### config.mk
export PLATFORM = ihp-sg13g2
export DESIGN_NAME = lift_ctrl_flat
export DESIGN_NICKNAME = d
export VERILOG_FILES = /design/src/rtl/lift_pkg.sv /design/src/rtl/lift_ctrl_if.sv /design/src/rtl/lift_req_reg.sv /design/src/rtl/lift_ctrl.sv /design/src/flat_wrapper.sv
export SDC_FILE = /design/constraint.sdc
export NUM_CORES = 1
export LEC_CHECK = 0
export ABC_CLOCK_PERIOD_IN_PS = 2100
export BUFFER_PORTS_ARGS = -buffer_cell sg13g2_buf_1
export CORE_MARGIN = 20
export CORE_UTILIZATION = 40
export CTS_BUF_LIST = sg13g2_buf_2
export DETAILED_ROUTE_END_ITERATION = 7
export GPL_TIMING_DRIVEN = 0
export PLACE_DENSITY = 0.67
export SLEW_MARGIN = 15
export SYNTH_ARGS = -nofsm -noshare
export SYNTH_HDL_FRONTEND = slang
export SYNTH_SLANG_ARGS = --single-unit
### constraint.sdc
create_clock -name clk -period 2.1 [get_ports clk]
set_input_delay 0.21 -clock clk [delete_from_list [all_inputs] [get_ports clk]]
set_output_delay 0.21 -clock clk [all_outputs]
set_load 0.05 [all_outputs]
### src/rtl/lift_pkg.sv
`default_nettype none
// ============================================================================
// Module  : lift_pkg
// Brief   : Shared state encoding and pending-request search helpers for the
//           single-car lift controller.
// Rev     : 1.0  initial release
// ============================================================================
package lift_pkg;

  // Widest car the helpers support; callers zero-extend their pending mask.
  localparam int LIFT_MAX_FLOORS = 64;

  typedef enum logic [1:0] {
    IDLE      = 2'd0,
    MOVE_UP   = 2'd1,
    MOVE_DOWN = 2'd2,
    DOOR      = 2'd3
  } lift_state_e;

  function automatic logic any_above(input logic [LIFT_MAX_FLOORS-1:0] mask,
                                     input int unsigned floor);
    logic found;
    found = 1'b0;
    for (int unsigned i = 0; i < LIFT_MAX_FLOORS; i++) begin
      if ((i > floor) && mask[i]) found = 1'b1;
    end
    return found;
  endfunction

  function automatic logic any_below(input logic [LIFT_MAX_FLOORS-1:0] mask,
                                     input int unsigned floor);
    logic found;
    found = 1'b0;
    for (int unsigned i = 0; i < LIFT_MAX_FLOORS; i++) begin
      if ((i < floor) && mask[i]) found = 1'b1;
    end
    return found;
  endfunction

endpackage
`default_nettype wire

### src/rtl/lift_ctrl_if.sv
`default_nettype none
// ============================================================================
// Module  : lift_ctrl_if
// Brief   : Button inputs and car status outputs of one lift car.
// Rev     : 1.0  initial release
// ============================================================================
interface lift_ctrl_if #(
  parameter int FLOORS = 8
);
  localparam int FLOOR_W = $clog2(FLOORS);

  logic [FLOORS-1:0]  car_btn;
  logic [FLOORS-1:0]  hall_up;
  logic [FLOORS-1:0]  hall_dn;
  logic [FLOOR_W-1:0] current_floor;
  logic               moving_up;
  logic               moving_down;
  logic               door_open;
  logic               dir_up;
  logic [FLOORS-1:0]  pend_car;
  logic [FLOORS-1:0]  pend_up;
  logic [FLOORS-1:0]  pend_dn;

  modport master (
    output car_btn, hall_up, hall_dn,
    input  current_floor, moving_up, moving_down, door_open, dir_up,
    input  pend_car, pend_up, pend_dn
  );

  modport slave (
    input  car_btn, hall_up, hall_dn,
    output current_floor, moving_up, moving_down, door_open, dir_up,
    output pend_car, pend_up, pend_dn
  );
endinterface
`default_nettype wire

### src/rtl/lift_req_reg.sv
`default_nettype none
// ============================================================================
// Module  : lift_req_reg
// Brief   : One latched pending-request vector (set by button, cleared by
//           service mask; clear wins over a same-edge set).
// Rev     : 1.0  initial release
// ============================================================================
module lift_req_reg #(
  parameter int FLOORS = 8
) (
  input  logic              clk,
  input  logic              rst_n,
  input  logic [FLOORS-1:0] i_set,
  input  logic [FLOORS-1:0] i_clr,
  input  logic [FLOORS-1:0] i_sup,
  output logic [FLOORS-1:0] o_pend
);
  logic [FLOORS-1:0] r_pend;

  always_ff @(posedge clk or negedge rst_n) begin
    if (!rst_n) r_pend <= '0;
    else        r_pend <= (r_pend | (i_set & ~i_sup)) & ~i_clr;
  end

  assign o_pend = r_pend;
endmodule
`default_nettype wire

### src/rtl/lift_ctrl.sv
`default_nettype none
// ============================================================================
// Module  : lift_ctrl
// Brief   : Single-car collective (SCAN) lift controller with timed travel
//           and door dwell.
// Rev     : 1.0  initial release
// ============================================================================
module lift_ctrl
  import lift_pkg::*;
#(
  parameter int FLOORS        = 8,
  parameter int TRAVEL_CYCLES = 16,
  parameter int DOOR_CYCLES   = 32
) (
  input  logic        clk,
  input  logic        rst_n,
  lift_ctrl_if.slave  bus
);
  localparam int FLOOR_W  = $clog2(FLOORS);
  localparam int TRAVEL_W = $clog2(TRAVEL_CYCLES + 1);
  localparam int DOOR_W   = $clog2(DOOR_CYCLES + 1);
  localparam logic [TRAVEL_W-1:0] TRAVEL_LAST = TRAVEL_W'(TRAVEL_CYCLES - 1);
  localparam logic [DOOR_W-1:0]   DOOR_LAST   = DOOR_W'(DOOR_CYCLES - 1);

  lift_state_e         r_state, w_state_nxt;
  logic [FLOOR_W-1:0]  r_floor, w_floor_nxt, w_nf;
  logic                r_dir_up, w_dir_nxt;
  logic [TRAVEL_W-1:0] r_tcnt, w_tcnt_nxt;
  logic [DOOR_W-1:0]   r_dcnt, w_dcnt_nxt;

  logic [FLOORS-1:0] w_up_btn, w_dn_btn, w_sup, w_floor_oh, w_nf_oh;
  logic [FLOORS-1:0] w_pend_car, w_pend_up, w_pend_dn, w_pend_all;
  logic [FLOORS-1:0] w_clr_car, w_clr_up, w_clr_dn;
  logic              w_here_press, w_above, w_below, w_going_up, w_ahead_nf, w_stop_nf;

  // Top floor has no up-call and ground floor has no down-call.
  assign w_up_btn = {1'b0, bus.hall_up[FLOORS-2:0]};
  assign w_dn_btn = {bus.hall_dn[FLOORS-1:1], 1'b0};

  assign w_floor_oh   = FLOORS'(1) << r_floor;
  assign w_nf_oh      = FLOORS'(1) << w_nf;
  assign w_sup        = ((r_state == IDLE) || (r_state == DOOR)) ? w_floor_oh : '0;
  assign w_here_press = |((bus.car_btn | w_up_btn | w_dn_btn) & w_floor_oh);

  lift_req_reg #(.FLOORS(FLOORS)) u_req_car (
    .clk(clk), .rst_n(rst_n), .i_set(bus.car_btn), .i_clr(w_clr_car), .i_sup(w_sup), .o_pend(w_pend_car)
  );
  lift_req_reg #(.FLOORS(FLOORS)) u_req_up (
    .clk(clk), .rst_n(rst_n), .i_set(w_up_btn), .i_clr(w_clr_up), .i_sup(w_sup), .o_pend(w_pend_up)
  );
  lift_req_reg #(.FLOORS(FLOORS)) u_req_dn (
    .clk(clk), .rst_n(rst_n), .i_set(w_dn_btn), .i_clr(w_clr_dn), .i_sup(w_sup), .o_pend(w_pend_dn)
  );

  assign w_pend_all = w_pend_car | w_pend_up | w_pend_dn;
  assign w_above    = any_above(LIFT_MAX_FLOORS'(w_pend_all), 32'(r_floor));
  assign w_below    = any_below(LIFT_MAX_FLOORS'(w_pend_all), 32'(r_floor));

  // Stop decision is taken against the floor being arrived at.
  assign w_going_up = (r_state == MOVE_UP);
  assign w_nf       = w_going_up ? r_floor + 1'b1 : r_floor - 1'b1;
  assign w_ahead_nf = w_going_up ? any_above(LIFT_MAX_FLOORS'(w_pend_all), 32'(w_nf))
                                 : any_below(LIFT_MAX_FLOORS'(w_pend_all), 32'(w_nf));
  assign w_stop_nf  = w_pend_car[w_nf] | (w_going_up ? w_pend_up[w_nf] : w_pend_dn[w_nf])
                    | !w_ahead_nf;

  always_ff @(posedge clk or negedge rst_n) begin
    if (!rst_n) begin
      r_state  <= IDLE;
      r_floor  <= '0;
      r_dir_up <= 1'b1;
      r_tcnt   <= '0;
      r_dcnt   <= '0;
    end else begin
      r_state  <= w_state_nxt;
      r_floor  <= w_floor_nxt;
      r_dir_up <= w_dir_nxt;
      r_tcnt   <= w_tcnt_nxt;
      r_dcnt   <= w_dcnt_nxt;
    end
  end

  always_comb begin
    w_state_nxt = r_state;
    w_floor_nxt = r_floor;
    w_dir_nxt   = r_dir_up;
    w_tcnt_nxt  = '0;
    w_dcnt_nxt  = '0;
    w_clr_car   = '0;
    w_clr_up    = '0;
    w_clr_dn    = '0;
    case (r_state)
      IDLE, DOOR: begin
        if (w_here_press) begin
          w_state_nxt = DOOR;
        end else if (r_state == DOOR && r_dcnt != DOOR_LAST) begin
          w_dcnt_nxt = r_dcnt + 1'b1;
        end else if (w_above && (r_dir_up || !w_below)) begin
          w_state_nxt = MOVE_UP;
          w_dir_nxt   = 1'b1;
        end else if (w_below) begin
          w_state_nxt = MOVE_DOWN;
          w_dir_nxt   = 1'b0;
        end else begin
          w_state_nxt = IDLE;
        end
      end
      MOVE_UP, MOVE_DOWN: begin
        if (r_tcnt == TRAVEL_LAST) begin
          w_floor_nxt = w_nf;
          if (w_stop_nf) begin
            w_state_nxt = DOOR;
            w_clr_car   = w_nf_oh;
            if (w_going_up) w_clr_up = w_nf_oh;
            else            w_clr_dn = w_nf_oh;
            if (!w_ahead_nf) begin
              if (w_going_up) w_clr_dn = w_nf_oh;
              else            w_clr_up = w_nf_oh;
              w_dir_nxt = !w_going_up;
            end
          end
        end else begin
          w_tcnt_nxt = r_tcnt + 1'b1;
        end
      end
      default: w_state_nxt = IDLE;
    endcase
  end

  assign bus.current_floor = r_floor;
  assign bus.moving_up     = (r_state == MOVE_UP);
  assign bus.moving_down   = (r_state == MOVE_DOWN);
  assign bus.door_open     = (r_state == DOOR);
  assign bus.dir_up        = r_dir_up;
  assign bus.pend_car      = w_pend_car;
  assign bus.pend_up       = w_pend_up;
  assign bus.pend_dn       = w_pend_dn;
endmodule
`default_nettype wire

### src/flat_wrapper.sv
// flat-port wrapper written by rule: the top's interface ports become plain ports
module lift_ctrl_flat import lift_pkg::*;
#(
  parameter int FLOORS        = 8,
  parameter int TRAVEL_CYCLES = 16,
  parameter int DOOR_CYCLES   = 32
)
  (clk, rst_n, bus_car_btn, bus_hall_up, bus_hall_dn, bus_current_floor, bus_moving_up, bus_moving_down, bus_door_open, bus_dir_up, bus_pend_car, bus_pend_up, bus_pend_dn);
  lift_ctrl_if #(.FLOORS(FLOORS)) bus_i ();
  input  logic clk;
  input  logic rst_n;
  input wire logic [$bits(bus_i.car_btn)-1:0] bus_car_btn;
  input wire logic [$bits(bus_i.hall_up)-1:0] bus_hall_up;
  input wire logic [$bits(bus_i.hall_dn)-1:0] bus_hall_dn;
  output wire logic [$bits(bus_i.current_floor)-1:0] bus_current_floor;
  output wire logic [$bits(bus_i.moving_up)-1:0] bus_moving_up;
  output wire logic [$bits(bus_i.moving_down)-1:0] bus_moving_down;
  output wire logic [$bits(bus_i.door_open)-1:0] bus_door_open;
  output wire logic [$bits(bus_i.dir_up)-1:0] bus_dir_up;
  output wire logic [$bits(bus_i.pend_car)-1:0] bus_pend_car;
  output wire logic [$bits(bus_i.pend_up)-1:0] bus_pend_up;
  output wire logic [$bits(bus_i.pend_dn)-1:0] bus_pend_dn;
  assign bus_i.car_btn = bus_car_btn;
  assign bus_i.hall_up = bus_hall_up;
  assign bus_i.hall_dn = bus_hall_dn;
  assign bus_current_floor = bus_i.current_floor;
  assign bus_moving_up = bus_i.moving_up;
  assign bus_moving_down = bus_i.moving_down;
  assign bus_door_open = bus_i.door_open;
  assign bus_dir_up = bus_i.dir_up;
  assign bus_pend_car = bus_i.pend_car;
  assign bus_pend_up = bus_i.pend_up;
  assign bus_pend_dn = bus_i.pend_dn;
  lift_ctrl #(.FLOORS(FLOORS), .TRAVEL_CYCLES(TRAVEL_CYCLES), .DOOR_CYCLES(DOOR_CYCLES)) u_core (.clk(clk), .rst_n(rst_n), .bus(bus_i));
endmodule
==> qor.csv, run 1 <==
metric;value;unit
portBuffers;54;
startpoint_type;flop;
fin_util;0.476;
synth_warnings;1;
cts.path.max_buffers;2;
synth_area;0.00511;mm2
core.rowCount;29;
cts_hold_buf;0;
taps;0;
slew_viol_final;0;
crit_path_end_kind;flop;
rsz0062_at_grt;false;
yosysMostFrequentCell;a21oi_1;
finalSetupTns;0;ns
synth_cell_type_count;32;
root_buffer;buf_2;
fin_skew;0.00986;ns
dieArea;0.0234;mm2
gp_congestion;0.534;
start_util;0.413;
antenna_found_initial;0;
worstSetupEndpoint;u_core.u_req_car.o_pend[6];
p_clk_frac;0.217;
crit_arrival;2.12;ns
min_period_over_period;0.940;
crit_start;u_core.bus.current_floor[0];
fmax;0.506;GHz
p_comb_frac;0.026;
synth_top_cells_by_count;a21oi_1, dfrbpq_1, nor2_1;
yosysTopAreaCell;dfrbpq_1;
grt_pass1_wl;21.0;mm
clk_latency;0.27;ns
power.total;1300;uW
reg2reg_depth;14;
drc;0;
powerDensity;221;mW/mm2
fin_crit;1.97;ns
clock_sinks;41;
ff2ff_setup_slack;0.13;ns
synthCells;363;
max_stage_delay;0.20;ns
final_nets;483;
intPower;1090;uW
r2r_start;u_core.bus.current_floor[0];
drtIter0Drc;224;
worst_pin_slew;0.472;ns
clk_pin_slew;0.07;ns
critPathRequiredTime;2.25;ns
maxCapViolCount;0;
finalSetupViolCount;0;
stdcell_area;0.00589;mm2
antenna_violating_nets_post_route;0;
avgRoutedWirePerCell;30.1;um
crit_chain;buf_2, buf_2, buf_2, buf_1, buf_2, a21oi_1, o21ai_1, nand3_1, a22oi_1, nor2_2, o21ai_1, buf_4, buf_2, a21oi_1;
crit_fanout;8;
hold_viol_final;0;
vias;3227;
antenna_cells;0;
drive_above_1_share;0.0779;
slew_headroom;0.812;
switching_share;0.161;
ys_ff_latch;41;
netlist.area_leader.share;0.393;
drv_fanout;0;
area_growth;15.2;%
ios;57;
status;completed;
synth_area_per_cell;14.1;um2
leakagePower;0.427;uW
ys_seq_area_frac;0.393;
postPlaceCellArea;0.00567;mm2
min_path_type;in2reg;
cts_inserted_buffers;9;
ys.flop_type;dfrbpq_1;
first_pass_iters;5;
htreeDepth;3;
worstSetupPathType;reg2reg;
ir_drop;3.43;mV
synth_area_leaders;dfrbpq_1, a21oi_1, nor2_1;
die_h;153;um
reg2reg_to;u_core.u_req_car.o_pend[6];
first_global_vias;3070;
seqPwrFrac;0.757;
wirelength;13.9;mm
die_w;153;um
cts_tree;done;
overflow;0;
syn-num-nets;389;
grt.total_usage;0.0794;
via_per_inst;6.98;
power.switching;210;uW
critPathSlowestCell;dfrbpq_1;
grt_max_degree;9;
hpwl;11.1;mm
coreArea;0.0124;mm2
cp_common_cell;buf_2;
## power by group through the flow
stage                     logic (uW)  clock network (uW)  registers (uW)
after global placement          29.6                   0            1010
after global routing            37.1                 321             982
after CTS                       34.1                 291             985
after detailed placement        33.9                   0            1000
final                           33.4                 283             985
after floorplan                 6.15                   0            1000
## placed cells by master, fill, tap and decap left out, drive strengths merged, types with 2 or more instances in the layout
cell / count
nand2: 29
nor3: 23
and2: 7
a221oi: 10
nand4: 5
buf: 109
a22oi: 14
dfrbpq: 41
and3: 2
mux2: 8
a21o: 6
nor2: 36
nand3b: 2
nand3: 23
o21ai: 25
inv: 21
or3: 6
xnor2: 12
nor2b: 5
a21oi: 53
xor2: 4
nor4: 3
nand2b: 10
or2: 6
## per-stage QoR
| step | hold WS (ns) | setup WS [ns] | cells |
|---|---|---|---|
| 2_1_floorplan | 0.250 | 0.390 | 363 |
| 3_3_place_gp | 0.259 | 0.187 | 417 |
| 3_5_place_dp | 0.267 | -0.0533 | 440 |
| 4_1_cts | 0.108 | -0.00766 | 456 |
| 5_1_grt | 0.0968 | 0.0279 | 462 |
| 6_report | 0.124 | 0.125 | 462 |
## layer usage
metal / GRT usage / vias to the layer above / routed length [um]
Metal1: - / 1530 / -
Metal2: 0.201 / 1481 / 6570
Metal3: 0.124 / 200 / 6060
Metal4: 0.00292 / 16 / 1150
Metal5: 0 / - / 118
## worst min path at each step
stage,from,endpoint,cells past startpoint
6_report,bus_hall_up[1],u_core.u_req_up.o_pend[1],3
5_1_grt,bus_car_btn[6],u_core.u_req_car.o_pend[6],3
4_1_cts,bus_car_btn[6],u_core.u_req_car.o_pend[6],3
3_5_place_dp,u_core.r_dcnt[5],u_core.r_dcnt[5],2
3_3_place_gp,u_core.r_dcnt[5],u_core.r_dcnt[5],2
2_1_floorplan,u_core.r_dcnt[5],u_core.r_dcnt[5],2
## final cells by class
class	instances	area [um2]
clock buffer	9	81.6
clock inverter	7	38.1
inverter	14	81.6
multi-input combinational	291	2900
buffer	17	158
sequential	41	2010
fill	755	6480
timing repair buffer	83	619
## what timing repair did
action / CTS / global route
cloned: 0 / 0
endpoints found under the setup margin: 11 / 25
resized for setup: 2 / 11
pin swaps: 0 / 3
setup buffers: 0 / 6
## flip-flops by register name, indices dropped and copies added (netlist names)
register / cells
u_core.r_dcnt: 6
u_core.bus.current_floor: 3
u_core.u_req_dn.o_pend: 8
u_core.r_tcnt: 5
u_core.bus.dir_up: 1
u_core.u_req_up.o_pend: 8
u_core.u_req_car.o_pend: 8
u_core.r_state: 2
## cell families after synthesis
logic type	after synthesis	synth area share
and+or+nand+nor	159	0.273
xor gates and xnor gates	16	0.0454
DFF	41	0.393
buffers and inverters	31	0.0468
muxes	8	0.0284
AOI/OAI and AO/OA	108	0.214
## worst max-delay path: cells and delay by family, from the launching register on
| family | cells | cell delay [ns] |
|---|---|---|
| buffers and inverters | 7 | 0.87 |
| AOI/OAI and AO/OA | 5 | 0.53 |
| and+or+nand+nor | 2 | 0.25 |
| DFF | 1 | 0.20 |
Power figures use the tool's default switching activity.
==> run 2, diff against run 1 <==
--- a/config.mk
+++ b/config.mk
@@ -5,6 +5,7 @@
 export SDC_FILE = /design/constraint.sdc
 export NUM_CORES = 1
 export LEC_CHECK = 0
+export ABC_AREA = 1
 export ABC_CLOCK_PERIOD_IN_PS = 2100
 export BUFFER_PORTS_ARGS = -buffer_cell sg13g2_buf_1
 export CORE_MARGIN = 20
@@ -13,6 +14,7 @@
 export DETAILED_ROUTE_END_ITERATION = 7
 export GPL_TIMING_DRIVEN = 0
 export PLACE_DENSITY = 0.67
+export RECOVER_POWER = 50
 export SLEW_MARGIN = 15
 export SYNTH_ARGS = -nofsm -noshare
 export SYNTH_HDL_FRONTEND = slang
==> run 2 against run 1 <==
Effect of this change: non-clock buffer count decreased by 9; count of clock-buffer cells in the layout unchanged; flip-flop and latch count unchanged; critical endpoint is now u_core.u_req_car.o_pend[0]; largest power group unchanged.
==> qor.csv, run 2 <==
metric;value;unit
antenna_cells;0;
synthCells;369;
yosysTopAreaCell;dfrbpq_1;
ir_drop;7.01;mV
final_nets;491;
power.total;2030;uW
coreArea;0.0115;mm2
synth_top_cells_by_count;nand2_1, nor2_1, inv_1;
drtIter0Drc;170;
setup_slack;0.137;ns
portBuffers;54;
antenna_found_initial;0;
holdWs;0.136;ns
cts_hold_buf;0;
dp_slack;-0.334;ns
synth_area_per_cell;13.0;um2
ys_seq_area_frac;0.419;
grt_pass1_wl;17.7;mm
drc;0;
ys_ff_latch;41;
drive_above_1_share;0.106;
cts_inserted_buffers;9;
area_growth;16.0;%
synth_area;0.00479;mm2
seqPwrFrac;0.529;
min_period_over_period;0.935;
final_cell_mix;buf_1, inv_1, nand2_1;
ios;57;
clk_latency;0.27;ns
clock_sinks;41;
wirelength;11.4;mm
grt_max_degree;9;
overflow;0;
p_comb_frac;0.335;
fill_cells;736;
synth_cell_type_count;32;
stdcell_area;0.00556;mm2
hold_viol_final;0;
avgRoutedWirePerCell;24.3;um
die_w;149;um
final_common_cell;buf_1;
cts.path.max_buffers;2;
startpoint_type;flop;
leakagePower;0.386;uW
worst_pin_slew;0.307;ns
crit_path_end_kind;flop;
htreeDepth;3;
yosys.area_share.simple;0.350;
core.rowCount;28;
vias;2736;
synth_xor_area_frac;0.0182;
synth_warnings;1;
synth_compound_area_frac;0.123;
cts_tree;done;
gp_congestion;0.531;
taps;0;
finalSetupViolCount;0;
slew_headroom;0.878;
crit_fanout;8;
hpwl;9.27;mm
worstSetupPathType;reg2reg;
fmax;0.510;GHz
first_global_vias;2745;
start_util;0.416;
antenna_violating_nets_post_route;0;
status;completed;
fin_crit;1.96;ns
maxCapViolCount;0;
die_h;149;um
root_buffer;buf_2;
syn-num-nets;395;
dieArea;0.0223;mm2
slew_viol_final;0;
fin_skew;0.0127;ns
synth.area.mux_share;0.00379;
switching_share;0.332;
intPower;1360;uW
grt.total_usage;0.0720;
via_per_inst;5.82;
ys.flop_type;dfrbpq_1;
power.switching;674;uW
crit_arrival;2.12;ns
p_clk_frac;0.137;
synth_area_leaders;dfrbpq_1, nand2_1, nor2_1;
powerDensity;365;mW/mm2
drv_fanout;0;
clk_pin_slew;0.07;ns
first_pass_iters;4;
synth_comb_area_leader;simple AND/OR/NAND/NOR gates;
postPlaceCellArea;0.00531;mm2
netlist.area_leader.share;0.419;
min_path_type;in2reg;
critPathRequiredTime;2.25;ns
-- run 2: cell types whose count changed after synthesis, moves of 5 or more --
cell	change
a21oi_1	-16
a221oi_1	-9
a22oi_1	-7
and2_1	-5
buf_1	-8
inv_1	+37
mux2_1	-7
nand2_1	+26
nand2_2	+15
nand2b_1	-6
nor2_1	+20
o21ai_1	-8
xnor2_1	-7
-- run 2: what timing repair did --
| action | in CTS | in global routing |
|---|---|---|
| pin swaps | 3 | 3 |
| setup endpoints to repair | 25 | 25 |
| gates resized for setup | 5 | 7 |
| setup buffers | 6 | 8 |
-- run 2: worst paths after layout --
path,from,endpoint,cells past startpoint,slack [ns]
max reg2reg,u_core.bus.current_floor[1],u_core.u_req_car.o_pend[0],20,0.14
min,bus_hall_up[5],u_core.u_req_up.o_pend[5],3,0.14
min reg2reg,u_core.r_dcnt[0],u_core.r_dcnt[0],1,0.28
max in group asynchronous,rst_n,u_core.u_req_dn.o_pend[4],3,1.46
min in group asynchronous,rst_n,u_core.r_tcnt[4],2,0.31
max,u_core.bus.current_floor[1],u_core.u_req_car.o_pend[0],20,0.14
-- run 2: critical path, stage by stage (launching register included) --
cell,delay (ns)
dfrbpq_2,0.23
buf_8,0.09
buf_2,0.13
nand2_2,0.10
nand2_2,0.07
nand2_2,0.07
nand2_2,0.04
nand2_2,0.05
buf_2,0.13
nor2_1,0.09
nor2_1,0.06
nor2_1,0.07
nand3_1,0.10
nand2_2,0.06
nand2_2,0.08
nand2_2,0.09
nand3_1,0.09
buf_4,0.11
buf_1,0.07
inv_1,0.04
a21oi_1,0.06
-- run 2: area by class of cell --
type,count,area [um2],share of cell area
clock buffers,9,81.6,0.0147
repair buffers,85,639,0.115
multi-input cells,268,2380,0.427
inverters,54,308,0.0554
plain buffers,6,107,0.0192
clock inverters,7,38.1,0.00685
flip-flops and latches,41,2010,0.362
-- run 2: power by group through the flow --
| stage | registers, uW | logic, uW | clock network (uW) |
|---|---|---|---|
| detailed placement | 1090 | 639 | 0 |
| floorplan | 1090 | 448 | 0 |
| global route | 1070 | 753 | 319 |
| finish | 1070 | 680 | 277 |
| CTS | 1070 | 662 | 289 |
| global placement | 1090 | 614 | 0 |
-- run 2: cell families (layout without fill, tap and decap cells) --
kind of cell,Yosys count,after routing
AND/OR/NAND/NOR,199,199
AO/OA/AOI/OAI,62,62
buffers and inverters,60,161
flip-flops,41,41
XOR/XNOR,6,6
multiplexers,1,1
-- run 2: through the flow --
stage          setup TNS, ns  instances  utilization
5_1_grt              -0.0111        470        0.482
3_3_place_gp               0        423        0.450
2_1_floorplan              0        369            -
6_report                   0        470        0.482
4_1_cts                    0        462        0.476
3_5_place_dp           -3.99        440        0.460
-- run 2: layer usage --
| metal | track usage | up-vias | routed length, um |
|---|---|---|---|
| Metal1 | - | 1433 | - |
| Metal2 | 0.181 | 1198 | 5780 |
| Metal3 | 0.113 | 102 | 4930 |
| Metal4 | 0.00231 | 3 | 691 |
| Metal5 | 0 | - | 32 |
==> run 3, diff against run 2 <==
--- a/config.mk
+++ b/config.mk
@@ -7,7 +7,7 @@
 export LEC_CHECK = 0
 export ABC_AREA = 1
 export ABC_CLOCK_PERIOD_IN_PS = 2100
-export BUFFER_PORTS_ARGS = -buffer_cell sg13g2_buf_1
+export BUFFER_PORTS_ARGS = -buffer_cell sg13g2_buf_2
 export CORE_MARGIN = 20
 export CORE_UTILIZATION = 40
 export CTS_BUF_LIST = sg13g2_buf_2
==> run 3 against run 2 <==
Effect of this change: first-iteration DRC count grew 19%; non-clock buffer count is 1 higher; critical path type unchanged; sequential share of layout area down 0.57 points; highest routed layer unchanged.
==> qor.csv, run 3 (same netlist as run 2, synthesis figures left out) <==
metric;value;unit
status;completed;
coreArea;0.0115;mm2
min_period_over_period;0.903;
power.switching;675;uW
p_clk_frac;0.131;
antenna_violating_nets_post_route;0;
maxCapViolCount;0;
fin_cells;471;
drv_fanout;0;
rsz0062_at_grt;false;
critPathRequiredTime;2.25;ns
worst_pin_slew;0.333;ns
avgRoutedWirePerCell;25.0;um
switching_share;0.328;
hold_viol_final;0;
leakagePower;0.386;uW
worstSetupPathType;reg2reg;
first_pass_iters;4;
overflow;0;
grt_max_degree;9;
final_common_cell;inv_1;
final_nets;492;
cts_hold_buf;0;
hold_depth;3;
taps;0;
via_per_inst;5.96;
cts_inserted_buffers;9;
min-delay-start;bus_hall_dn[5];
metal2_length;5.75;mm
slew_headroom;0.867;
fin_skew;0.0119;ns
powerDensity;364;mW/mm2
min_path_type;in2reg;
reg2reg_depth;17;
cts.path.max_buffers;2;
antenna_cells;0;
crit_arrival;2.05;ns
intPower;1380;uW
seqCellArea;0.00201;mm2
crit_path_end_kind;flop;
setup_slack;0.203;ns
portBuffers;54;
core.rowCount;28;
p_comb_frac;0.346;
gp_congestion;0.529;
clk_latency;0.26;ns
drc;0;
wl_metal4;903;um
startpoint_type;flop;
clk_pin_slew;0.07;ns
worstSetupEndpoint;u_core.bus.dir_up;
antenna_found_initial;0;
finalSetupViolCount;0;
multi_input_area;0.00238;mm2
seqPwrFrac;0.522;
first_global_vias;2793;
r2r_start;u_core.bus.current_floor[1];
ir_drop;6.69;mV
dp_slack;-0.411;ns
fill_cells;723;
clock_sinks;41;
drtIter0Drc;203;
root_buffer;buf_2;
start_util;0.416;
drive_above_1_share;0.193;
wl_metal3;5.10;mm
crit_start;u_core.bus.current_floor[1];
vias;2807;
ff2ff_setup_slack;0.20;ns
fmax;0.527;GHz
cts_tree;done;
placedCellCount;440;
die_w;149;um
hpwl;9.48;mm
htreeDepth;3;
ios;57;
grt_pass1_wl;18.0;mm
area_growth;18.0;%
fin_crit;1.90;ns
reg2reg_to;u_core.bus.dir_up;
final_cell_mix;inv_1, nand2_1, buf_2;
grt.total_usage;0.0735;
dieArea;0.0223;mm2
slew_viol_final;0;
crit_fanout;8;
wirelength;11.8;mm
die_h;149;um
-- run 3: cell types whose count changed in the layout (fill, tap and decap cells not counted) --
cell	change
buf_1	-38
buf_2	+37
buf_4	+2
dfrbpq_1	-1
dfrbpq_2	+1
nor2_1	-1
nor2_2	+1
-- run 3: area by class of cell --
class,count,share of cell area
Multi-Input combinational cell,268,0.421
Sequential cell,41,0.356
Clock inverter,7,0.00674
Inverter,54,0.0545
Buffer,6,0.0189
Timing Repair Buffer,86,0.129
Clock buffer,9,0.0144
-- run 3: timing repair --
item | CTS | global route
setup endpoints to repair | 26 | 24
setup buffers | 7 | 8
resized for setup | 4 | 9
pin swaps | 2 | 2
-- run 3: stage by stage --
step | power, uW | setup TNS (ns) | utilization | instance area [um2] | hold WS, ns
2_1_floorplan | 1540 | 0 | - | 4790 | 0.246
5_1_grt | 2180 | 0 | 0.491 | 5660 | 0.101
3_5_place_dp | 1750 | -6.46 | 0.469 | 5410 | 0.262
4_1_cts | 2050 | 0 | 0.486 | 5600 | 0.124
3_3_place_gp | 1720 | 0 | 0.458 | 5280 | 0.261
6_report | 2060 | 0 | 0.491 | 5660 | 0.147
-- run 3: how the worst min path moves through the flow --
stage	endpoint	slack, ns
after floorplan	u_core.r_dcnt[0]	0.25
after detailed placement	u_core.r_dcnt[0]	0.26
after global routing	u_core.u_req_car.o_pend[0]	0.10
after CTS	u_core.u_req_dn.o_pend[5]	0.12
final	u_core.u_req_dn.o_pend[5]	0.15
after global placement	u_core.r_dcnt[0]	0.26
-- run 3: worst max-delay path: stages, from the launching register on --
cell and delay [ns]:
dfrbpq_2 0.23, buf_8 0.09, buf_2 0.12, nor2_2 0.12, xnor2_1 0.11, nand2_1 0.07
nand2_2 0.04, buf_2 0.13, a21oi_1 0.10, nor3_2 0.10, nand2_1 0.07, nand2_2 0.05
buf_2 0.15, nand3_1 0.12, a21oi_1 0.11, nand2_1 0.08, nand2_1 0.04, nand2_1 0.04
-- run 3: power groups by stage --
stage / registers [uW] / clock network (uW) / logic (uW)
2_1_floorplan: 1090 / 0 / 448
3_3_place_gp: 1090 / 0 / 630
3_5_place_dp: 1090 / 0 / 656
4_1_cts: 1070 / 283 / 690
5_1_grt: 1080 / 313 / 788
6_report: 1070 / 270 / 712
-- run 3: per-layer routing --
layer   vias up  share of wire  global-route usage
Metal1     1438              -                   -
Metal4        2          0.077             0.00567
Metal3      110           0.43               0.116
Metal2     1257           0.49               0.180
Metal5        -         0.0011                   0
